The PDK used here is IHP SG13G2 with a modified .lib file: the timing, capacitance and power values were changed, while the .lef, .gds and wire RC files are unchanged. All results below are for the modified .lib, and differ from what the original PDK gives.

==> src/rtl/dp_pack.sv <==
// Sample packer: groups PKT_LEN 24-bit samples into a framed, checksummed byte packet
// stamped with the first sample's time, using a ping-pong buffer and a valid/ready byte stream.
module dp_pack #(
  parameter int unsigned PKT_LEN = 16,
  parameter logic [7:0]  SYNC0   = 8'hA5,
  parameter logic [7:0]  SYNC1   = 8'h5A
) (
  input  logic        clk_sys,
  input  logic        rst_n,
  input  logic        pk_en,
  input  logic [23:0] dp_data,
  input  logic        dp_vld,
  input  logic [31:0] dp_utc,
  input  logic [31:0] dp_ns,
  output logic [7:0]  pk_data,
  output logic        pk_vld,
  input  logic        pk_rdy,
  output logic        pk_sop,
  output logic        pk_eop,
  output logic [15:0] ovf_cnt
);

  localparam int unsigned IW = (PKT_LEN > 1) ? $clog2(PKT_LEN) : 1;
  localparam int unsigned AW = $clog2(2 * PKT_LEN);
  localparam logic [IW-1:0] LAST_IDX = IW'(PKT_LEN - 1);

  typedef enum logic [2:0] {
    S_IDLE, S_SYNC0, S_SYNC1, S_SEQ, S_UTC, S_NS, S_DATA, S_SUM
  } state_t;

  // sample storage and per-bank timestamps
  logic [23:0]   r_mem [2*PKT_LEN];
  logic [23:0]   r_rd_q;
  logic [31:0]   r_utc [2];
  logic [31:0]   r_ns  [2];
  logic [1:0]    r_full;

  // capture side
  logic          r_cap_bank;
  logic [IW-1:0] r_fill_idx;
  logic [15:0]   r_ovf;

  // sender side
  state_t        r_state;
  logic          r_snd_bank;
  logic [2:0]    r_cnt;
  logic [1:0]    r_byte;
  logic [IW-1:0] r_smp;
  logic [IW-1:0] r_rd_idx;
  logic [23:0]   r_samp;
  logic [7:0]    r_sum;
  logic [7:0]    r_seq;
  logic [7:0]    r_pk_data;
  logic          r_pk_vld;
  logic          r_pk_sop;
  logic          r_pk_eop;

  logic          w_accept;
  logic          w_release;
  logic          w_cap;
  logic          w_cap_blocked;
  logic          w_wr_en;
  logic          w_fill_done;
  logic [AW-1:0] w_wr_addr;
  logic [AW-1:0] w_rd_addr;
  logic [IW-1:0] w_rd_idx_nxt;
  logic [31:0]   w_utc_s;
  logic [31:0]   w_ns_s;
  logic          w_last_smp;
  logic [7:0]    w_nxt_byte;

  function automatic logic [7:0] be_byte(input logic [31:0] w, input logic [1:0] i);
    logic [7:0] b;
    case (i)
      2'd0:    b = w[31:24];
      2'd1:    b = w[23:16];
      2'd2:    b = w[15:8];
      default: b = w[7:0];
    endcase
    return b;
  endfunction

  assign pk_data = r_pk_data;
  assign pk_vld  = r_pk_vld;
  assign pk_sop  = r_pk_sop;
  assign pk_eop  = r_pk_eop;
  assign ovf_cnt = r_ovf;

  assign w_accept  = r_pk_vld && pk_rdy;
  assign w_release = w_accept && (r_state == S_SUM);
  assign w_cap     = dp_vld && pk_en;
  // a bank freed this very cycle already accepts the incoming sample
  assign w_cap_blocked = r_full[r_cap_bank] && !(w_release && (r_snd_bank == r_cap_bank));
  assign w_wr_en     = w_cap && !w_cap_blocked;
  assign w_fill_done = w_wr_en && (r_fill_idx == LAST_IDX);

  assign w_wr_addr = r_cap_bank ? AW'(PKT_LEN + 32'(r_fill_idx)) : AW'(r_fill_idx);
  assign w_rd_addr = r_snd_bank ? AW'(PKT_LEN + 32'(r_rd_idx))   : AW'(r_rd_idx);
  assign w_rd_idx_nxt = (r_rd_idx == LAST_IDX) ? r_rd_idx : r_rd_idx + 1'b1;

  assign w_utc_s    = r_utc[r_snd_bank];
  assign w_ns_s     = r_ns[r_snd_bank];
  assign w_last_smp = (r_smp == LAST_IDX);

  // sample buffer: independent write port and registered read port
  always_ff @(posedge clk_sys) begin
    if (w_wr_en) begin
      r_mem[w_wr_addr] <= dp_data;
    end
    r_rd_q <= r_mem[w_rd_addr];
  end

  // capture: fill index, bank toggle, timestamp latch, overflow count
  always_ff @(posedge clk_sys or negedge rst_n) begin
    if (!rst_n) begin
      r_cap_bank <= 1'b0;
      r_fill_idx <= '0;
      r_utc[0]   <= '0;
      r_utc[1]   <= '0;
      r_ns[0]    <= '0;
      r_ns[1]    <= '0;
      r_ovf      <= '0;
    end else if (!pk_en) begin
      r_fill_idx <= '0;
    end else if (w_wr_en) begin
      if (r_fill_idx == '0) begin
        r_utc[r_cap_bank] <= dp_utc;
        r_ns[r_cap_bank]  <= dp_ns;
      end
      if (r_fill_idx == LAST_IDX) begin
        r_fill_idx <= '0;
        r_cap_bank <= ~r_cap_bank;
      end else begin
        r_fill_idx <= r_fill_idx + 1'b1;
      end
    end else if (w_cap && (r_ovf != 16'hFFFF)) begin
      r_ovf <= r_ovf + 16'd1;
    end
  end

  // bank ownership: capture marks full, sender marks empty
  always_ff @(posedge clk_sys or negedge rst_n) begin
    if (!rst_n) begin
      r_full <= '0;
    end else begin
      if (w_release) begin
        r_full[r_snd_bank] <= 1'b0;
      end
      if (w_fill_done) begin
        r_full[r_cap_bank] <= 1'b1;
      end
    end
  end

  // byte to present after the current one is accepted
  always_comb begin
    w_nxt_byte = '0;
    case (r_state)
      S_SYNC0: w_nxt_byte = SYNC1;
      S_SYNC1: w_nxt_byte = r_seq;
      S_SEQ:   w_nxt_byte = be_byte(w_utc_s, 2'd0);
      S_UTC:   w_nxt_byte = (r_cnt == 3'd4) ? be_byte(w_ns_s, 2'd0)
                                            : be_byte(w_utc_s, r_cnt[1:0]);
      S_NS:    w_nxt_byte = (r_cnt == 3'd4) ? r_rd_q[23:16]
                                            : be_byte(w_ns_s, r_cnt[1:0]);
      S_DATA: begin
        case (r_byte)
          2'd1:    w_nxt_byte = r_samp[15:8];
          2'd2:    w_nxt_byte = r_samp[7:0];
          default: w_nxt_byte = w_last_smp ? r_sum : r_rd_q[23:16];
        endcase
      end
      default: w_nxt_byte = '0;
    endcase
  end

  // sender FSM; the next sample is latched from the read port as its MSB byte goes out
  always_ff @(posedge clk_sys or negedge rst_n) begin
    if (!rst_n) begin
      r_state    <= S_IDLE;
      r_snd_bank <= 1'b0;
      r_cnt      <= '0;
      r_byte     <= '0;
      r_smp      <= '0;
      r_rd_idx   <= '0;
      r_samp     <= '0;
      r_sum      <= '0;
      r_seq      <= '0;
      r_pk_data  <= '0;
      r_pk_vld   <= 1'b0;
      r_pk_sop   <= 1'b0;
      r_pk_eop   <= 1'b0;
    end else if (r_state == S_IDLE) begin
      if (r_full[r_snd_bank]) begin
        r_pk_data <= SYNC0;
        r_pk_vld  <= 1'b1;
        r_pk_sop  <= 1'b1;
        r_rd_idx  <= '0;
        r_state   <= S_SYNC0;
      end
    end else if (w_accept) begin
      r_pk_data <= w_nxt_byte;
      r_sum     <= (r_state == S_SYNC1) ? r_seq : r_sum + w_nxt_byte;
      case (r_state)
        S_SYNC0: begin
          r_pk_sop <= 1'b0;
          r_state  <= S_SYNC1;
        end
        S_SYNC1: r_state <= S_SEQ;
        S_SEQ: begin
          r_cnt   <= 3'd1;
          r_state <= S_UTC;
        end
        S_UTC: begin
          if (r_cnt == 3'd4) begin
            r_cnt   <= 3'd1;
            r_state <= S_NS;
          end else begin
            r_cnt <= r_cnt + 3'd1;
          end
        end
        S_NS: begin
          if (r_cnt == 3'd4) begin
            r_samp   <= r_rd_q;
            r_rd_idx <= w_rd_idx_nxt;
            r_smp    <= '0;
            r_byte   <= 2'd1;
            r_state  <= S_DATA;
          end else begin
            r_cnt <= r_cnt + 3'd1;
          end
        end
        S_DATA: begin
          case (r_byte)
            2'd1:    r_byte <= 2'd2;
            2'd2:    r_byte <= 2'd3;
            default: begin
              if (w_last_smp) begin
                r_pk_eop <= 1'b1;
                r_state  <= S_SUM;
              end else begin
                r_samp   <= r_rd_q;
                r_rd_idx <= w_rd_idx_nxt;
                r_smp    <= r_smp + 1'b1;
                r_byte   <= 2'd1;
              end
            end
          endcase
        end
        S_SUM: begin
          r_pk_vld   <= 1'b0;
          r_pk_eop   <= 1'b0;
          r_seq      <= r_seq + 8'd1;
          r_snd_bank <= ~r_snd_bank;
          r_rd_idx   <= '0;
          r_state    <= S_IDLE;
        end
        default: r_state <= S_IDLE;
      endcase
    end
  end

endmodule

==> config.mk <==
export PLATFORM = ihp-sg13g2
export DESIGN_NAME = dp_pack
export DESIGN_NICKNAME = d
export VERILOG_FILES = /design/src/rtl/dp_pack.sv
export SDC_FILE = /design/constraint.sdc
export NUM_CORES = 1
export LEC_CHECK = 0
export ABC_AREA = 1
export BUFFER_PORTS_ARGS = -buffer_cell sg13g2_buf_4
export CAP_MARGIN = 20
export CORE_MARGIN = 25
export CORE_UTILIZATION = 55
export DETAILED_ROUTE_END_ITERATION = 8
export LIB_FILES = /design/modified/sg13g2_stdcell_typ_1p20V_25C.lib
export PLACE_DENSITY = 0.74
export SLEW_MARGIN = 20
export SYNTH_ARGS = -nofsm -noshare
export SYNTH_HDL_FRONTEND = slang
export SYNTH_SLANG_ARGS = --single-unit
==> constraint.sdc <==
create_clock -name clk_sys -period 3 [get_ports clk_sys]
set_input_delay 0.6 -clock clk_sys [delete_from_list [all_inputs] [get_ports clk_sys]]
set_output_delay 0.6 -clock clk_sys [all_outputs]
set_load 0.005 [all_outputs]
==> ihp-sg13g2_excerpts/config.mk <==
# Some lines of ihp-sg13g2/config.mk
# A value set with ?= is a default, which the design's own settings replace.
export DONT_USE_CELLS += \
sg13g2_lgcp_1 \
sg13g2_sighold \
sg13g2_slgcp_1 \
sg13g2_dfrbp_2
export IO_PLACER_V ?= Metal2
export IO_PLACER_H ?= Metal3
export CORE_MARGIN ?= 17.5
export PLACE_DENSITY ?= 0.65
export MIN_ROUTING_LAYER    ?= Metal2
export MAX_ROUTING_LAYER    ?= Metal5
==> ihp-sg13g2_excerpts/tech.lef <==
# Some lines of ihp-sg13g2/lef/sg13g2_tech.lef
LAYER Metal1
  TYPE ROUTING ;
  DIRECTION HORIZONTAL ;
  PITCH 0.42 ;
  WIDTH 0.16 ;
END Metal1
LAYER Metal2
  TYPE ROUTING ;
  DIRECTION VERTICAL ;
  PITCH 0.48 ;
  WIDTH 0.20 ;
END Metal2
LAYER Metal3
  TYPE ROUTING ;
  DIRECTION HORIZONTAL ;
  PITCH 0.42 ;
  WIDTH 0.20 ;
END Metal3
LAYER Metal4
  TYPE ROUTING ;
  DIRECTION VERTICAL ;
  PITCH 0.48 ;
  WIDTH 0.20 ;
END Metal4
LAYER Metal5
  TYPE ROUTING ;
  DIRECTION HORIZONTAL ;
  PITCH 0.42 ;
  WIDTH 0.20 ;
END Metal5
# Some lines of ihp-sg13g2/lef/sg13g2_stdcell.lef
SITE CoreSite
  CLASS CORE ;
  SIZE 0.48 BY 3.78 ;
END CoreSite
==> ihp-sg13g2_excerpts/setRC.tcl <==
# Some lines of ihp-sg13g2/setRC.tcl
# Resistance in kohm and capacitance in pF, per um of wire. Final timing uses extracted values instead.
set_layer_rc -layer Metal2 -resistance 2.53519E-03 -capacitance 1.69121E-04
set_layer_rc -layer Metal3 -resistance 1.54329E-03 -capacitance 1.82832E-04
set_layer_rc -layer Metal4 -resistance 6.31424E-04 -capacitance 1.66454E-04
set_layer_rc -layer Metal5 -resistance 6.84051E-04 -capacitance 8.57431E-05
set_wire_rc -signal -resistance 2.07259E-03 -capacitance 1.73072E-04
set_wire_rc -clock -resistance 2.48603E-03 -capacitance 1.44812E-04
==> ihp-sg13g2_excerpts/modified/cells.lib <==
/* Modified .lib (not the original IHP SG13G2 values) */
/* Excerpt of the modified library that the flow read. It holds, for a selection of cell families,
   the type with the most total area after synthesis of the first run. It also covers part of the
   worst setup path after synthesis of the first run. Some of that path's arcs have their delay
   table, with only the index points near the path's slews and loads. The other tables are samples,
   cut to their first index points. Other cells, attributes and tables are omitted. */
/* /design/modified/sg13g2_stdcell_typ_1p20V_25C.lib (modified) */
library (sg13g2_stdcell_typ_1p20V_25C) {
  delay_model : table_lookup;
  capacitive_load_unit (1,pf);
  leakage_power_unit : "1pW";
  time_unit : "1ns";
  voltage_unit : "1V";
  nom_voltage : 1.2;
  power_lut_template (POWER_7x7ds1) {
    variable_1 : input_transition_time;
    variable_2 : total_output_net_capacitance;
  }
  lu_table_template (TIMING_DELAY_7x7ds1) {
    variable_1 : input_net_transition;
    variable_2 : total_output_net_capacitance;
  }
  power_lut_template (passive_POWER_7x1ds1) {
    variable_1 : input_transition_time;
  }
  cell (sg13g2_a21oi_1) {
    area : 9.072;
    cell_leakage_power : 151.11;
    pin (Y) {
      direction : "output";
      function : "!((A1*A2)+B1)";
    }
    pin (A1) {
      direction : "input";
      capacitance : 0.00343587;
    }
    pin (A2) {
      direction : "input";
      capacitance : 0.00347642;
    }
    pin (B1) {
      direction : "input";
      capacitance : 0.00328125;
    }
  }
  cell (sg13g2_a21oi_2) {
    area : 14.5152;
    pin (Y) {
      direction : "output";
      function : "!((A1*A2)+B1)";
      timing () {
        related_pin : "A1";
        timing_sense : negative_unate;
        timing_type : combinational;
        cell_rise (TIMING_DELAY_7x7ds1) {
          index_1 ("0.0186, 0.0966");
          index_2 ("0.001, 0.0468");
          values ( \
            "0.055496, 0.232076", \
            "0.0874873, 0.274161" \
          );
        }
      }
    }
    pin (A1) {
      direction : "input";
      capacitance : 0.00662687;
    }
    pin (A2) {
      direction : "input";
      capacitance : 0.00693152;
    }
    pin (B1) {
      direction : "input";
      capacitance : 0.00642973;
    }
  }
  cell (sg13g2_and3_1) {
    area : 12.7008;
    cell_leakage_power : 225.859;
    pin (X) {
      direction : "output";
      function : "(A*B*C)";
      timing () {
        related_pin : "A";
        timing_sense : positive_unate;
        timing_type : combinational;
        cell_rise (TIMING_DELAY_7x7ds1) {
          index_1 ("0.0186, 0.0966");
          index_2 ("0.001, 0.0234, 0.039");
          values ( \
            "0.159124, 0.292949, 0.370764", \
            "0.215409, 0.350138, 0.428462" \
          );
        }
      }
    }
    pin (A) {
      direction : "input";
      capacitance : 0.00281465;
    }
    pin (B) {
      direction : "input";
      capacitance : 0.002791;
    }
    pin (C) {
      direction : "input";
      capacitance : 0.00279995;
    }
  }
  cell (sg13g2_buf_4) {
    area : 14.5152;
    pin (X) {
      direction : "output";
      function : "A";
      timing () {
        related_pin : "A";
        timing_sense : positive_unate;
        timing_type : combinational;
        cell_fall (TIMING_DELAY_7x7ds1) {
          index_1 ("0.0186, 0.0966");
          index_2 ("0.001, 0.0936");
          values ( \
            "0.086798, 0.176038", \
            "0.138785, 0.229426" \
          );
        }
      }
    }
    pin (A) {
      direction : "input";
      capacitance : 0.00473875;
    }
  }
  cell (sg13g2_buf_8) {
    area : 23.5872;
    cell_leakage_power : 1364.6;
    pin (X) {
      direction : "output";
      function : "A";
    }
    pin (A) {
      direction : "input";
      capacitance : 0.0109642;
    }
  }
  cell (sg13g2_dfrbpq_1) {
    area : 48.9888;
    cell_leakage_power : 816.826;
    pin (Q) {
      direction : "output";
      function : "IQ";
      timing () {
        related_pin : "CLK";
        timing_sense : non_unate;
        timing_type : rising_edge;
        cell_rise (TIMING_DELAY_7x7ds1) {
          index_1 ("0.0186, 0.0966");
          index_2 ("0.001, 0.0234");
          values ( \
            "0.278235, 0.39437", \
            "0.345112, 0.46227" \
          );
        }
      }
    }
    pin (CLK) {
      direction : "input";
      capacitance : 0.0034621;
      internal_power () {
        rise_power (passive_POWER_7x1ds1) {
          index_1 ("0.0186, 0.0966");
          values ( \
            "0.0182272, 0.0175898" \
          );
        }
      }
    }
    pin (D) {
      direction : "input";
      capacitance : 0.00177452;
    }
    pin (RESET_B) {
      direction : "input";
      capacitance : 0.00635832;
    }
    ff (IQ,IQN) {
      clear : "RESET_B'";
      clocked_on : "CLK";
      next_state : "D";
    }
  }
  cell (sg13g2_inv_1) {
    area : 5.4432;
    cell_leakage_power : 121.596;
    pin (Y) {
      direction : "output";
      function : "!(A)";
    }
    pin (A) {
      direction : "input";
      capacitance : 0.00298215;
    }
  }
  cell (sg13g2_inv_2) {
    area : 7.2576;
    pin (Y) {
      direction : "output";
      function : "!(A)";
      timing () {
        related_pin : "A";
        timing_sense : negative_unate;
        timing_type : combinational;
        cell_fall (TIMING_DELAY_7x7ds1) {
          index_1 ("0.174, 0.3294");
          index_2 ("0.001, 0.0468");
          values ( \
            "0.0541324, 0.190499", \
            "0.0679553, 0.254364" \
          );
        }
      }
    }
    pin (A) {
      direction : "input";
      capacitance : 0.00590188;
    }
  }
  cell (sg13g2_mux2_1) {
    area : 18.144;
    cell_leakage_power : 283.29;
    pin (X) {
      direction : "output";
      function : "(!S*A0)+(S*A1)";
      timing () {
        related_pin : "A0";
        timing_sense : positive_unate;
        timing_type : combinational;
        cell_rise (TIMING_DELAY_7x7ds1) {
          index_1 ("0.0186, 0.0966");
          index_2 ("0.001, 0.0234, 0.039");
          values ( \
            "0.139195, 0.263619, 0.341827", \
            "0.201765, 0.326775, 0.405154" \
          );
        }
      }
    }
    pin (A0) {
      direction : "input";
      capacitance : 0.00305861;
    }
    pin (A1) {
      direction : "input";
      capacitance : 0.00317307;
    }
    pin (S) {
      direction : "input";
      capacitance : 0.00555534;
    }
  }
  cell (sg13g2_nand2_1) {
    area : 7.2576;
    cell_leakage_power : 157.616;
    pin (Y) {
      direction : "output";
      function : "!(A*B)";
      timing () {
        related_pin : "B";
        timing_sense : negative_unate;
        timing_type : combinational;
        cell_fall (TIMING_DELAY_7x7ds1) {
          index_1 ("0.0186, 0.0966");
          index_2 ("0.001, 0.0234");
          values ( \
            "0.0375152, 0.137147", \
            "0.063873, 0.176614" \
          );
        }
      }
      internal_power () {
        related_pin : "B";
        rise_power (POWER_7x7ds1) {
          index_1 ("0.0186, 0.0966");
          index_2 ("0.001, 0.0234");
          values ( \
            "0.00191815, 0.00206323", \
            "0.00176814, 0.00192937" \
          );
        }
      }
    }
    pin (A) {
      direction : "input";
      capacitance : 0.00300137;
    }
    pin (B) {
      direction : "input";
      capacitance : 0.00309724;
    }
  }
  cell (sg13g2_nor2_1) {
    area : 7.2576;
    cell_leakage_power : 130.19;
    pin (Y) {
      direction : "output";
      function : "!(A+B)";
    }
    pin (A) {
      direction : "input";
      capacitance : 0.00282783;
    }
    pin (B) {
      direction : "input";
      capacitance : 0.00271473;
    }
  }
  cell (sg13g2_nor2_2) {
    area : 10.8864;
    pin (Y) {
      direction : "output";
      function : "!(A+B)";
      timing () {
        related_pin : "B";
        timing_sense : negative_unate;
        timing_type : combinational;
        cell_rise (TIMING_DELAY_7x7ds1) {
          index_1 ("0.0186, 0.0966");
          index_2 ("0.001, 0.0234, 0.039");
          values ( \
            "0.03572, 0.114215, 0.166721", \
            "0.0593226, 0.153228, 0.206914" \
          );
        }
      }
    }
    pin (A) {
      direction : "input";
      capacitance : 0.00539709;
    }
    pin (B) {
      direction : "input";
      capacitance : 0.00521202;
    }
  }
  cell (sg13g2_o21ai_1) {
    area : 9.072;
    cell_leakage_power : 271.01;
    pin (Y) {
      direction : "output";
      function : "!((A1+A2)*B1)";
      timing () {
        related_pin : "A2";
        timing_sense : negative_unate;
        timing_type : combinational;
        cell_rise (TIMING_DELAY_7x7ds1) {
          index_1 ("0.0186, 0.0966");
          index_2 ("0.001, 0.0234");
          values ( \
            "0.106441, 0.393782", \
            "0.159973, 0.458625" \
          );
        }
      }
      internal_power () {
        related_pin : "B1";
        rise_power (POWER_7x7ds1) {
          index_1 ("0.0186, 0.0966, 0.174");
          index_2 ("0.001, 0.0234, 0.039");
          values ( \
            "0.00284813, 0.00371182, 0.003699", \
            "0.0025902, 0.00331488, 0.00338042", \
            "0.00283957, 0.00307161, 0.00330092" \
          );
        }
      }
    }
    pin (A1) {
      direction : "input";
      capacitance : 0.0032704;
    }
    pin (A2) {
      direction : "input";
      capacitance : 0.00324038;
    }
    pin (B1) {
      direction : "input";
      capacitance : 0.00311334;
    }
  }
  cell (sg13g2_or2_1) {
    area : 9.072;
    cell_leakage_power : 186.13;
    pin (X) {
      direction : "output";
      function : "(A+B)";
      timing () {
        related_pin : "A";
        timing_sense : positive_unate;
        timing_type : combinational;
        cell_rise (TIMING_DELAY_7x7ds1) {
          index_1 ("0.0186, 0.0966, 0.174");
          index_2 ("0.001, 0.0234, 0.039");
          values ( \
            "0.0603124, 0.130905, 0.177378", \
            "0.100078, 0.17123, 0.21776", \
            "0.125722, 0.197804, 0.244291" \
          );
        }
      }
    }
    pin (A) {
      direction : "input";
      capacitance : 0.00266625;
    }
    pin (B) {
      direction : "input";
      capacitance : 0.00248089;
    }
  }
  cell (sg13g2_tiehi) {
    area : 7.2576;
    cell_leakage_power : 106.842;
    pin (L_HI) {
      direction : "output";
      function : "1";
    }
  }
  cell (sg13g2_xnor2_1) {
    area : 14.5152;
    cell_leakage_power : 292.15;
    pin (Y) {
      direction : "output";
      function : "!(A^B)";
      timing () {
        related_pin : "A";
        timing_sense : non_unate;
        timing_type : combinational;
        cell_rise (TIMING_DELAY_7x7ds1) {
          index_1 ("0.0186, 0.0966, 0.174");
          index_2 ("0.001, 0.0234");
          values ( \
            "0.070171, 0.240475", \
            "0.1057, 0.281972", \
            "0.127771, 0.317813" \
          );
        }
      }
    }
    pin (A) {
      direction : "input";
      capacitance : 0.00562179;
    }
    pin (B) {
      direction : "input";
      capacitance : 0.00508831;
    }
  }
}
The following results are with the modified .lib, not the original.
* Yosys cells after proc, flatten, opt, wreduce, memory -nomap -nowiden
Memories as Yosys holds them, arrays and structs flattened. A register that Yosys moved wholly into a read port is not among the register bits.
Cells that the tools add are included.
** Storage, ports and cells
- Bits in read-only memories :: 0
- Input bits :: 93
- Logic and storage cells :: 194
- Memories :: 1
- Latch bits :: 0
- RAM bits :: 768
- Flip-flop bits (word level) :: 211
** Operators by class
- Equality and inequality tests :: 30
- Multiplexer cells :: 79
- Reductions and logical operators :: 38
- $mul :: 0
- Divide/modulo/power cells :: 0
- Order comparisons :: 7
- Bitwise logic cells :: 9
- Add/subtract/negate cells :: 9
- Shifts and indexed selects :: 0
** Memory list
- r_mem :: depth 32, bits a word 24, read ports 1, clocked after memory_dff 1, wr ports 1, RTL line 32 : logic [23:0] r_mem [2*PKT_LEN];
** Operators with widths (number)
- two-way mux 32 bit :: 7
- bitwise mux 64 bit :: 2
- two-way mux 8 bit :: 7
- two-way mux 4 bit :: 13
- two-way mux 16 bit :: 3
- one-hot mux 8 bit (3 select lines) :: 2
- one-hot mux 8 bit (6 select lines) :: 1
- demux 32 bit (select 1 bit) :: 1
- one-hot mux 16 bit (2 select lines) :: 1
- two-way mux 3 bit :: 9
- one-hot mux 3 bit (6 select lines) :: 1
- AND reduction 3 bit :: 6
- AND reduction 6 bit :: 3
- two-way mux 1 bit :: 17
- adder 16 x 1 -> 16 bit (second input constant) :: 1
- != test 16 bit (second input constant) :: 1
- one-hot mux 8 bit (2 select lines) :: 1
- equality test 3 bit (second input constant) :: 5
- != test 3 bit (second input constant) :: 5
- adder 4 x 1 -> 4 bit (second input constant) :: 3
- equality test 4 bit (second input constant) :: 3
- one-hot mux 4 bit (3 select lines) :: 1
- logical AND 1 bit :: 11
- adder 5 x 4 -> 5 bit (first input constant) :: 2
- other kinds (38) :: 66

* Longest topological paths before layout
Gate-level depths: netlist of the first run.
- Word-level depth :: 9
- Mapped depth :: 30
- Gate-level depth less buffers :: 29

* Worst setup path after synthesis of the first run
No wires, ideal clock.
- Kind :: input to register
- From :: in pk_rdy
- To :: mem r_mem[10][13]
- Data arrival time :: 2.571 ns
- Data required time :: 2.735 ns
- Setup slack :: 0.164 ns
- Path buffers :: 6
- Stages on the path :: 18
- Cells stage by stage :: nand2_1 > inv_1 > nand2_2 > o21ai_1 > inv_2 > a21oi_2 > inv_4 > a21oi_2 > buf_8 > inv_8 > nor2_2 > buf_8 > buf_8 > nand3_1 > buf_4 > buf_16 > buf_8 > o21ai_1
** Between the ends
- Cells in the longest elaborated chain, start to end :: 9
** RTL lines
- start, declared :: RTL line 17 : input logic pk_rdy,
- logical AND 1 bit :: RTL line 89 : assign w_accept = r_pk_vld && pk_rdy;
- logical AND 1 bit :: RTL line 90 : assign w_release = w_accept && (r_state == S_SUM);
- logical AND 1 bit :: RTL line 93 : assign w_cap_blocked = r_full[r_cap_bank] && !(w_release && (r_snd_bank == r_cap_bank));
- logical NOT 1 bit :: RTL line 93
- logical AND 1 bit :: RTL line 93
- logical NOT 1 bit :: RTL line 94 : assign w_wr_en = w_cap && !w_cap_blocked;
- logical AND 1 bit :: RTL line 94
- two-way mux 1 bit :: RTL line 107 : if (w_wr_en) begin
- two-way mux 1 bit (implied by the code) :: RTL line 108 : r_mem[w_wr_addr] <= dp_data;
- end, declared :: RTL line 32
Every way passes these cells.

* Final worst setup path of the first run
- From :: reg r_cnt[0]
- To :: reg r_sum[3]
** Between the ends
- Cells in the longest elaborated chain, start to end :: 6
** RTL lines
- start, declared :: RTL line 46 : logic [2:0] r_cnt;
- start signal, assigned :: RTL line 219 : r_cnt <= r_cnt + 3'd1;
- start signal, assigned :: RTL line 230 : r_cnt <= r_cnt + 3'd1;
- equality test 2 bit, or another cell as far along :: RTL line 74 : case (i)
- one-hot mux 8 bit (3 select lines) :: RTL line 74
- two-way mux 8 bit, on equally long branches :: RTL line 164, 162
- one-hot mux 8 bit (6 select lines) * :: RTL line 158 : case (r_state)
- adder 8 bit * :: RTL line 203 : r_sum <= (r_state == S_SYNC1) ? r_seq : r_sum + w_nxt_byte;
- two-way mux 8 bit * :: RTL line 203
- end signal, assigned :: RTL line 203
- end, declared :: RTL line 51 : logic [7:0] r_sum;
Mark *: on every way between the ends. The rest lies on a longest branch, timed or not.
A chain may end at the register's enable or synchronous reset.

* The excerpt's cells in the synthesized netlist of the first run
** Cells by type
- dfrbpq_1 :: number 1003, area of all instances 49135.8 sq um
- o21ai_1 :: number 768, area of all instances 6967.3 sq um
- nand2_1 :: number 771, area of all instances 5595.6 sq um
- a21oi_1 :: number 589, area of all instances 5343.4 sq um
- nor2_1 :: number 452, area of all instances 3280.4 sq um
- buf_8 :: number 77, area of all instances 1816.2 sq um
- inv_1 :: number 321, area of all instances 1747.3 sq um
- mux2_1 :: number 91, area of all instances 1651.1 sq um
- buf_4 :: number 111, area of all instances 1611.2 sq um
- xnor2_1 :: number 21, area of all instances 304.8 sq um
- nor2_2 :: number 13, area of all instances 141.5 sq um
- inv_2 :: number 10, area of all instances 72.6 sq um
- a21oi_2 :: number 4, area of all instances 58.1 sq um
- and3_1 :: number 4, area of all instances 50.8 sq um
- or2_1 :: number 2, area of all instances 18.1 sq um
- tiehi :: number 1, area of all instances 7.3 sq um
- types not in the excerpt (21) :: number 1204, area of all instances 12074.6 sq um
- total :: number 5442, area of all instances 89876.1 sq um

* Cell delays on the worst setup path before layout of the first run
No wires, ideal clock.
** Launch
- Kind :: input to register
- Input arrival :: 0.6000 ns
** Arc by arc
- nand2_1 :: pins B -> Y, edge in and out rise -> fall, input transition 0.0000 ns, fanout 5, load capacitance 0.0144 pF, cell delay 0.0891 ns
- inv_1 :: pins A -> Y, edge in and out fall -> rise, input transition 0.1092 ns, fanout 1, load capacitance 0.0062 pF, cell delay 0.0789 ns
- nand2_2 :: pins B -> Y, edge in and out rise -> fall, input transition 0.0632 ns, fanout 5, load capacitance 0.0188 pF, cell delay 0.0949 ns
- o21ai_1 :: pins A2 -> Y, edge in and out fall -> rise, input transition 0.0786 ns, fanout 2, load capacitance 0.0092 pF, cell delay 0.2564 ns
- inv_2 :: pins A -> Y, edge in and out rise -> fall, input transition 0.2404 ns, fanout 1, load capacitance 0.0067 pF, cell delay 0.0796 ns
- a21oi_2 :: pins A1 -> Y, edge in and out fall -> rise, input transition 0.0609 ns, fanout 1, load capacitance 0.0119 pF, cell delay 0.1161 ns
- inv_4 :: pins A -> Y, edge in and out rise -> fall, input transition 0.1082 ns, fanout 2, load capacitance 0.0088 pF, cell delay 0.0513 ns
- a21oi_2 :: pins B1 -> Y, edge in and out fall -> rise, input transition 0.0347 ns, fanout 1, load capacitance 0.0112 pF, cell delay 0.0992 ns
- buf_8 :: pins A -> X, edge in and out rise -> rise, input transition 0.1022 ns, fanout 7, load capacitance 0.0444 pF, cell delay 0.1567 ns
- inv_8 :: pins A -> Y, edge in and out rise -> fall, input transition 0.0538 ns, fanout 5, load capacitance 0.0204 pF, cell delay 0.0379 ns
- nor2_2 :: pins B -> Y, edge in and out fall -> rise, input transition 0.0252 ns, fanout 1, load capacitance 0.0112 pF, cell delay 0.0739 ns
- buf_8 :: pins A -> X, edge in and out rise -> rise, input transition 0.0773 ns, fanout 5, load capacitance 0.0232 pF, cell delay 0.1295 ns
- buf_8 :: pins A -> X, edge in and out rise -> rise, input transition 0.0386 ns, fanout 10, load capacitance 0.0303 pF, cell delay 0.1071 ns
- nand3_1 :: pins A -> Y, edge in and out rise -> fall, input transition 0.0408 ns, fanout 1, load capacitance 0.0045 pF, cell delay 0.0784 ns
- buf_4 :: pins A -> X, edge in and out fall -> fall, input transition 0.0731 ns, fanout 3, load capacitance 0.0305 pF, cell delay 0.1519 ns
- buf_16 :: pins A -> X, edge in and out fall -> fall, input transition 0.0547 ns, fanout 10, load capacitance 0.0559 pF, cell delay 0.1253 ns
- buf_8 :: pins A -> X, edge in and out fall -> fall, input transition 0.0382 ns, fanout 10, load capacitance 0.0306 pF, cell delay 0.1152 ns
- o21ai_1 :: pins A2 -> Y, edge in and out fall -> rise, input transition 0.0384 ns, fanout 1, load capacitance 0.0018 pF, cell delay 0.1299 ns
** End of the path
- Data arrival time :: 2.5712 ns
- Data required time :: 2.7350 ns
- Setup slack :: 0.1638 ns

The following results are with the modified .lib, not the original.
==> results of run 1 <==
-- sequential cells by signal (all words and copies together) (netlist names), 2 cells and up --
signal and count:
r_mem 768, r_ns 64, r_utc 64, r_rd_q 24, ovf_cnt 16, r_samp 16, pk_data 8, r_seq 8
r_sum 8, r_fill_idx 4, r_rd_idx 4, r_smp 4, r_cnt 3, r_state 3, r_byte 2, r_full 2
-- cells in the mapped netlist (all sizes together) (10+ instances only) --
cell type / n
a21oi: 593
xnor2: 21
nor3: 66
a21o: 52
nand2: 787
nor2b: 24
mux2: 91
a221oi: 14
nor2: 465
nor4: 10
inv: 337
nand3: 279
buf: 497
nand3b: 12
dfrbpq: 1003
a22oi: 53
nand2b: 308
o21ai: 768
nand4: 50
-- layout by cell type, fill, tap and decap left out, types with 7 or more instances in the layout --
cell      Yosys  routed
a21o_1       52      52
a21oi_1     589     584
a21oi_2       4       9
a221oi_1     14      14
a22oi_1      53      53
buf_1       212     520
buf_16       25     215
buf_2        72     136
buf_4       111     224
buf_8        77     158
dfrbpq_1   1003     996
dfrbpq_2      0       7
inv_1       321     317
inv_2        10      14
mux2_1       91      91
nand2_1     771     761
nand2_2      16      26
nand2b_1    307     307
nand3_1     279     279
nand3b_1     12      12
nand4_1      50      50
nor2_1      452     446
nor2_2       13      19
nor2b_1      17      16
nor2b_2       7       8
nor3_1       66      63
nor4_1        9       8
o21ai_1     768     768
tiehi         1     792
xnor2_1      21      21
-- per-stage QoR --
stage / hold slack, ns / TNS [ns] / util [%]
6_report: 0.2128 / -0.02014 / 68.48
5_1_grt: 0.09349 / -14.54 / 68.48
4_1_cts: 0.08871 / 0 / 67.13
3_5_place_dp: 0.4885 / -137.67 / 62.08
3_3_place_gp: 0.4636 / -84.61 / 62.06
2_1_floorplan: 0.4495 / 0 / -
-- power groups by stage --
| stage | clock network (mW) | registers, mW | logic [mW] |
|---|---|---|---|
| CTS | 14.2 | 34.0 | 11.8 |
| global placement | 0 | 34.2 | 11.5 |
| floorplan | 0 | 34.0 | 7.70 |
| finish | 14.2 | 34.0 | 12.2 |
| detailed placement | 0 | 34.3 | 11.7 |
| global route | 14.7 | 34.1 | 13.2 |
-- routing by layer --
layer   up-vias  global-route usage, %  routed length, microns
Metal2    19945                  30.13                  101200
Metal3     1928                  21.20                   96120
Metal4       37                  1.080                   16460
Metal5        -                      0                     303
Metal1    21138                      -                       -
-- worst min-delay path by stage --
stage / start / endpoint / cells past startpoint
final: dp_utc[5] / r_utc[37] / 3
after global routing: dp_ns[21] / r_ns[21] / 3
after CTS: dp_utc[5] / r_utc[37] / 3
after detailed placement: r_mem[21][14] / r_mem[21][14] / 2
after global placement: r_seq[1] / r_seq[1] / 2
after floorplan: r_seq[1] / r_seq[1] / 2
-- timing repair --
item,in CTS,in global routing
gates cloned,0,0
pin swaps,3,28
hold buffers,0,0
setup buffers,7,59
setup endpoints to repair,62,366
gates resized for setup,20,212
-- kinds of logic after synthesis --
family / count (synthesis)
and+or+nand+nor: 2008
AOI/OAI and AO/OA: 1480
DFF: 1003
buffers and inverters: 834
muxes: 91
xor gates and xnor gates: 25
other: 1
-- area by class of cell --
| cell class | instances | area [sq um] |
|---|---|---|
| clock buffer | 178 | 8074 |
| sequential | 1003 | 49150 |
| tie | 792 | 5748 |
| multi-input combinational | 3604 | 32200 |
| timing repair buffer | 1075 | 13660 |
| inverter | 337 | 1923 |
| fill | 7333 | 50980 |
-- critical path, stage by stage (launching register included) --
cell,delay [ns]
dfrbpq_2,0.39
buf_2,0.17
nand2_2,0.08
o21ai_1,0.14
o21ai_1,0.55
nand2_1,0.22
nand2_2,0.07
nand2b_1,0.09
nor2_2,0.15
xnor2_1,0.20
buf_1,0.18
a21oi_1,0.09
o21ai_1,0.10
nand3b_1,0.15
o21ai_1,0.14
inv_1,0.08
==> metrics, run 1 <==
Final Wtd Congestion 0.5362; Worst R2R Start r_cnt[0]; Die ar. 0.2063 sq mm; largest area contributor in the netlist dfrbpq_1; ant diodes 0; Die Wd 454.2 microns; register area share after synthesis 54.67%; starting density of the core 55.57%; total grt overflow 0; fmax 0.3312 GHz; Sw Share 21.41%; share of cells above drive strength 1 11.85%; post-synthesis cell area 0.08988 sq mm; share of total power in combinational logic 20.2%; Switch Pwr 12.93 mW; syn avg cell area 16.52 sq um; Place WS -0.5813 ns; simple-gate area share of the yosys netlist 18.09%; CP endpoint kind register; crit-path max FO 5; FF-to-FF End r_sum[3]; CP Launch Type register; main combinational cell family by area after synthesis simple AND/OR/NAND/NOR gates; final worst-path setup slack -0.01948 ns; initial antenna violation count 0; Critical Path RT 3.44 ns; CTS tree built; Routed Antenna Nets 0; clk slew on worst S/H paths 0.04 ns; XOR/XNOR Fraction of Synth Area 0.4038%; reg2reg setup slack -0.02 ns; post-synthesis mux area share 1.837%; clock skew 0.02021 ns; Setup crit end r_sum[3]; Static Leakage 7358 nW; clock tree sinks 1,003; cell count after synthesis 5,442; initial drt markers 3,176; Final min period 3.019 ns; core footprint 0.1617 sq mm; DP Cell Count 6,754; vias in the first global route 41.32k; Netlist cell types 37; Power Internal 47.48 mW; Main synth FF type dfrbpq_1; Syn. warnings 1; H-tree Lvls 5; clk buf depth 4; Finish-stage setup viols 2; Max-Cap Viols 0; CP Class reg -> reg; placed cell areas 0.1004 sq mm; Net count, final 7,081; I/O pin total 120; CTS Buf Count 175; Clk Latency, worst-skew pair 0.66 ns; failing checks fanout limit, setup timing; first-pass GRT wire length 311,700 microns; Post-Layout Cell Count 6,989; routed vias/inst 6.159; HPWL after DPL 161,300 microns; Final Total Pwr 60.42 mW; pwr dens 545.5 mW/mm^2; row count 106; transition time at the pin with the least slew margin 0.6752 ns; clk root buf buf_16; DRC Markers 0; fin. max-slew vios 0; share of the clock period used by the worst path 100.6%; RSZ-0062 raised after global routing true; flops & latches, synth 1,003; R2R cell count 15; CP Data Arrival Time 3.46 ns; DR WL/cell 30.63 microns; max-fanout violation count 1; CP startpoint r_cnt[0]; worst hold path class in -> reg; post-synthesis compound-gate area fraction 15.36%; Hold Fails Final Rpt 0; via count 43.05k; area added between synthesis and finish 23.24%; outcome complete, but fails checks; Reg power frac 56.2%; clock network power share 23.5%; maximum VDD drop 22.51 mV; drt pass-1 iters 5; Final Instance Area 0.1108 sq mm; final wirelength 214,100 microns; share of the synthesized area in the top cell type 54.67%; Tot GR Track Use 12.88%; tapcell count 0; largest net degree at the start of global routing 17; die height 454.2 microns; Slew headroom 73.07%; synth top area cells dfrbpq_1, o21ai_1, nand2_1; input/output buffers 119
Note: power is estimated with default switching activity, not from simulation.
==> run 2: changes to the inputs <==
==> constraint.sdc (replaced) <==
create_clock -name clk_sys -period 3 [get_ports clk_sys]
set_input_delay 0.3 -clock clk_sys [delete_from_list [all_inputs] [get_ports clk_sys]]
set_output_delay 0.3 -clock clk_sys [all_outputs]
set_load 0.005 [all_outputs]
The following results are with the modified .lib, not the original.
==> metrics, run 2 (synthesized netlist as in run 1, its figures left out) <==
outcome complete, but fails checks; failing checks fanout limit, setup timing; area added between synthesis and finish 23.95%; Net count, final 7,128 (+0.66%); H-tree Lvls 5 (unchanged); CTS tree built; crit-path max FO 6 (+1); final wirelength 218,900 microns (+2.3%); Die ar. 0.2063 sq mm (unchanged); CP Class reg -> reg; worst hold slack 0.1445 ns (-0.06837 ns); CTS Buf Count 175 (unchanged); DR WL/cell 31.11 microns (+1.6%); clk slew on worst S/H paths 0.04 ns (about the same); crit path cell chain nand2_2, inv_2, nand2_2, o21ai_1, inv_2, a21oi_2, inv_4, a21oi_2, inv_8, nor2_2, buf_2, nand3_1, buf_8, buf_2, o21ai_1; RSZ-0062 raised after global routing true; Die Wd 454.2 microns (unchanged); placed cell areas 0.09800 sq mm (-2.4%); CP endpoint kind register; vias in the first global route 41.67k (+0.87%); largest net degree at the start of global routing 17 (unchanged); Hold Fails Final Rpt 0 (unchanged); maximum VDD drop 21.46 mV (-4.7%); clock skew 0.01221 ns (-0.007994 ns); tapcell count 0 (unchanged); clk buf depth 4 (unchanged); Place WS -0.3901 ns (+0.1912 ns); initial antenna violation count 1 (+1); Largest Register r_mem; Static Leakage 7334 nW (-0.33%); core footprint 0.1617 sq mm (unchanged); fin. max-slew vios 0 (unchanged); Worst R2R Start pk_vld; reg2reg setup slack -0.12 ns (-0.10 ns); routed vias/inst 6.234 (+1.2%); Largest regs r_mem (768), r_ns (64), r_utc (64); Final Instance Area 0.1114 sq mm (+0.58%); I/O pin total 120 (unchanged); pwr dens 543.0 mW/mm^2 (-0.45%); share of the clock period used by the worst path 104.0% (+3.3 points); WL Metal3 97,790 microns (+1.7%); final worst-path setup slack -0.1186 ns (-0.09910 ns); FF-to-FF End r_mem[26][3]; Slew headroom 75.91% (+2.8 points); CP Launch Type register; CP max-delay cell dfrbpq_2; R2R cell count 15 (unchanged); total grt overflow 0 (unchanged); Final min period 3.119 ns (+0.09910 ns); Max-Cap Viols 0 (unchanged); Finish-stage setup viols 94 (+92); Worst Hold End r_mem[31][6]; flip-flop count of the largest register after layout 768 (unchanged); hold depth 3 (unchanged); clock tree sinks 1,003 (unchanged); Critical Path RT 3.33 ns (-0.11 ns); via count 43.86k (+1.9%); max-fanout violation count 1 (unchanged); routed wl Metal4 15,960 microns (-3.0%); Routed Antenna Nets 0 (unchanged); HPWL after DPL 160,300 microns (-0.67%); fmax 0.3207 GHz (-3.2%); drt pass-1 iters 7 (+2); DRC Markers 0 (unchanged); clk root buf buf_16; Final Wtd Congestion 0.5311 (-0.95%); hold_sp dp_data[6]; Tot GR Track Use 13.03% (+0.15 points); worst hold path class in -> reg; initial drt markers 3,296 (+3.8%); starting density of the core 55.57% (unchanged); ant diodes 0 (unchanged); top cell family by delay on the critical path buffers and inverters; most frequent cells in the layout dfrbpq_1, tiehi, o21ai_1; commonest non-fill, non-tap cell in the layout dfrbpq_1; CP Data Arrival Time 3.45 ns (about the same); row count 106 (unchanged); first-pass GRT wire length 315,500 microns (+1.2%); die height 454.2 microns (unchanged); worst path bufs/invs 7 (+4); Crit path largest cell delay 0.36 ns (-0.19 ns); transition time at the pin with the least slew margin 0.6041 ns (-0.07110 ns); TNS Setup -3.526 ns (-3.505 ns); wl on Metal2 104,300 microns (+3.1%); input/output buffers 119 (unchanged); share of cells above drive strength 1 11.33% (-0.52 points); Clk Latency, worst-skew pair 0.65 ns (about the same)
## run 2: report_power, final
group | internal [mW] | total (mW) | switching [mW]
sequential | 33.3 | 34.0 | 0.744
clock | 9.23 | 14.3 | 5.01
combinational | 4.97 | 12.2 | 7.26
## run 2: metrics by stage
step / utilization [%] / power, mW / cells
CTS: 66.67 / 59.82 / 6962
global route: 68.87 / 62.04 / 7036
finish: 68.87 / 60.49 / 7036
detailed placement: 60.59 / 45.73 / 6677
global placement: 60.58 / 45.50 / 6675
floorplan: - / 41.67 / 6233
## run 2: worst reg2reg max path: stages, from the launching register on
cell and delay (ns):
dfrbpq_2 0.36, nand2_2 0.12, inv_2 0.06, nand2_2 0.07, o21ai_1 0.29, inv_2 0.10
a21oi_2 0.14, inv_4 0.07, a21oi_2 0.20, inv_8 0.07, nor2_2 0.16, buf_2 0.20
nand3_1 0.24, buf_8 0.28, buf_2 0.19, o21ai_1 0.23
## run 2: worst max path at each step
stage | cells past startpoint | to | from
3_3_place_gp | 24 | r_sum[7] | r_snd_bank
5_1_grt | 15 | r_mem[26][3] | pk_vld
4_1_cts | 16 | r_utc[60] | r_state[2]
6_report | 15 | r_mem[26][3] | pk_vld
2_1_floorplan | 19 | r_mem[10][13] | r_snd_bank
3_5_place_dp | 14 | r_mem[0][7] | r_snd_bank
## run 2: metal layers
metal   vias to the layer above  GRT usage, %  part of all wire, %
Metal1                    21252             -                    -
Metal2                    20588         30.80                   48
Metal3                     1969         21.32                   45
Metal4                       52        0.8126                  7.3
Metal5                        -        0.1106                 0.37
## run 2: area by class of cell
| cell class | instances | area [sq um] |
|---|---|---|
| Tie cell | 792 | 5748 |
| Timing Repair Buffer | 1122 | 14260 |
| Sequential cell | 1003 | 49150 |
| Fill cell | 7177 | 50350 |
| Inverter | 337 | 1903 |
| Clock buffer | 178 | 8074 |
| Multi-Input combinational cell | 3604 | 32270 |
## run 2: timing repair
| action | in CTS | in global routing |
|---|---|---|
| setup endpoints to repair | 513 | 645 |
| hold buffers | 88 | 0 |
| resized for setup | 34 | 383 |
| endpoints found under the hold margin | 248 | 0 |
| setup buffers | 19 | 84 |
| pin swaps | 9 | 56 |
==> run 3: changes to the inputs <==
CTS_CLUSTER_SIZE = 7   (was unset)
SKIP_CTS_REPAIR_TIMING = 1   (was unset)
clock period = 2.9 ns   (was 3 ns; I/O delays follow)
The following results are with the modified .lib, not the original.
==> metrics, run 3 (synthesized netlist as in run 1, its figures left out) <==
die height 454.2 microns (unchanged); Hold Fails Final Rpt 0 (unchanged); Final Total Pwr 64.84 mW (+7.2%); outcome complete, but fails checks; hold depth 3 (unchanged); CP Data Arrival Time 3.51 ns (+0.06 ns); I/O pin total 120 (unchanged); Final Core Density 70.96% (+2.1 points); FF-to-FF End r_mem[20][10]; Worst Hold End r_mem[16][8]; Largest Register r_mem; Finish-stage setup viols 253 (+170%); DR WL/cell 32.11 microns (+3.2%); clk slew on worst S/H paths 0.03 ns (about the same); CP Launch Type register; DRC Markers 0 (unchanged); R2R cell count 17 (+2); Worst R2R Start r_state[1]; area added between synthesis and finish 27.70%; Die ar. 0.2063 sq mm (unchanged); largest net degree at the start of global routing 17 (unchanged); routed wl Metal4 18,700 microns (+17%); crit path cell chain nand2_2, nor2_2, nand2_2, o21ai_1, inv_2, a21oi_2, inv_4, a21oi_2, inv_8, nor2_2, buf_1, nand3_1, buf_8, buf_16, buf_8, nand2_1, o21ai_1; WL Metal3 99,420 microns (+1.7%); Top Metal Used Metal5; clk root buf buf_16; worst hold path class in -> reg; Static Leakage 7203 nW (-1.8%); vias in the first global route 41.82k (+0.34%); fin. max-slew vios 0 (unchanged); worst hold slack 0.09218 ns (-0.05230 ns); clock skew 0.01645 ns (+0.004239 ns); max-fanout violation count 1 (unchanged); row count 106 (unchanged); HPWL after DPL 161,600 microns (+0.85%); failing checks fanout limit, setup timing; initial antenna violation count 1 (unchanged); crit-path max FO 5 (-1); pwr dens 564.9 mW/mm^2 (+4.0%); first-pass GRT wire length 317,300 microns (+0.57%); total grt overflow 0 (unchanged); Clk Latency, worst-skew pair 0.67 ns (+0.02 ns); Slew headroom 73.44% (-2.5 points); Final Wtd Congestion 0.5124 (-3.5%); commonest non-fill, non-tap cell in the layout dfrbpq_1; core footprint 0.1617 sq mm (unchanged); via count 44.75k (+2.0%); Largest regs r_mem (768), r_ns (64), r_utc (64); RSZ-0062 raised after global routing true; CP endpoint kind register; flip-flop count of the largest register after layout 768 (unchanged); Max-Cap Viols 0 (unchanged); Critical Path RT 3.26 ns (-0.07 ns); input/output buffers 119 (unchanged); maximum VDD drop 10.22 mV (-52%); reg2reg setup slack -0.25 ns (-0.13 ns); drt pass-1 iters 5 (-2); clk buf depth 4 (unchanged); tapcell count 0 (unchanged); CTS tree built; Final min period 3.148 ns (+0.02931 ns); most frequent cells in the layout dfrbpq_1, tiehi, o21ai_1; initial drt markers 3,648 (+11%); transition time at the pin with the least slew margin 0.6659 ns (+0.06176 ns); routed vias/inst 6.325 (+1.5%); share of the clock period used by the worst path 108.5% (+4.6 points); DP Cell Count 6,692 (+0.22%); CP Class reg -> reg; Post-Layout Cell Count 7,076 (+0.57%); clock tree sinks 1,003 (unchanged); Net count, final 7,154 (+0.36%); CTS Buf Count 193 (+10%); final wirelength 227,200 microns (+3.8%); Final Instance Area 0.1148 sq mm (+3.0%); placed cell areas 0.09861 sq mm (+0.62%); starting density of the core 55.57% (unchanged); H-tree Lvls 5 (unchanged); fmax 0.3177 GHz (-0.93%); Tot GR Track Use 13.09% (+0.054 points); hold_sp dp_data[8]; CP max-delay cell dfrbpq_1; Routed Antenna Nets 0 (unchanged); share of cells above drive strength 1 13.54% (+2.2 points); ant diodes 0 (unchanged); Crit path largest cell delay 0.34 ns (-0.02 ns); Die Wd 454.2 microns (unchanged); final worst-path setup slack -0.2479 ns (-0.1293 ns); wl on Metal2 108,600 microns (+4.1%)
## run 3: cell types whose count changed in the layout (fill, tap and decap cells not counted), moves of 2 or more
cell      delta
a21oi_1     -21
buf_2       +10
nor3_2       +2
buf_16      +50
dfrbpq_2     -2
dfrbpq_1     +2
nor2_1      -27
buf_1       -73
a21oi_2     +21
buf_4        -8
nor2_2      +27
buf_8       +61
nor3_1       -2
## run 3: layout make-up
type | instances | area, sq um
flip-flops and latches | 1003 | 49150
tie cells | 792 | 5748
clock buffers | 210 | 9526
repair buffers | 1130 | 15960
fillers | 6739 | 46980
multi-input cells | 3604 | 32480
inverters | 337 | 1909
## run 3: worst max-delay path by stage
stage / cells after the start / to / slack [ns] / from
after CTS: 12 / r_rd_q[2] / -0.51 / r_rd_idx[2]
after global placement: 19 / r_sum[7] / -0.41 / r_cnt[1]
after global routing: 16 / r_mem[20][2] / -0.44 / pk_vld
final: 17 / r_mem[20][10] / -0.25 / r_state[1]
after detailed placement: 12 / r_rd_q[2] / -0.43 / r_rd_idx[2]
after floorplan: 19 / r_mem[10][13] / 0.20 / r_snd_bank
## run 3: per-layer routing
metal	track usage [%]	vias to the layer above
Metal5	0	-
Metal4	0.6209	59
Metal3	21.45	2368
Metal2	31.21	20977
Metal1	-	21349
## run 3: critical path, delay by kind of cell, from the launching register on
kind	cells	cell delay, ns
AND/OR/NAND/NOR	6	0.73
flip-flops	1	0.34
buffers and inverters	7	0.99
AO/OA/AOI/OAI	4	0.75
## run 3: power breakdown
part | switching, mW | internal (mW)
Sequential | 0.786 | 34.4
Combinational | 7.54 | 5.23
Clock | 5.62 | 11.2
## run 3: stage by stage
step,TNS (ns),setup WS (ns)
6_report,-18.15,-0.2479
5_1_grt,-95.67,-0.4423
4_1_cts,-103.96,-0.5096
3_5_place_dp,-58.39,-0.4349
3_3_place_gp,-12.11,-0.4089
2_1_floorplan,0,0.1996
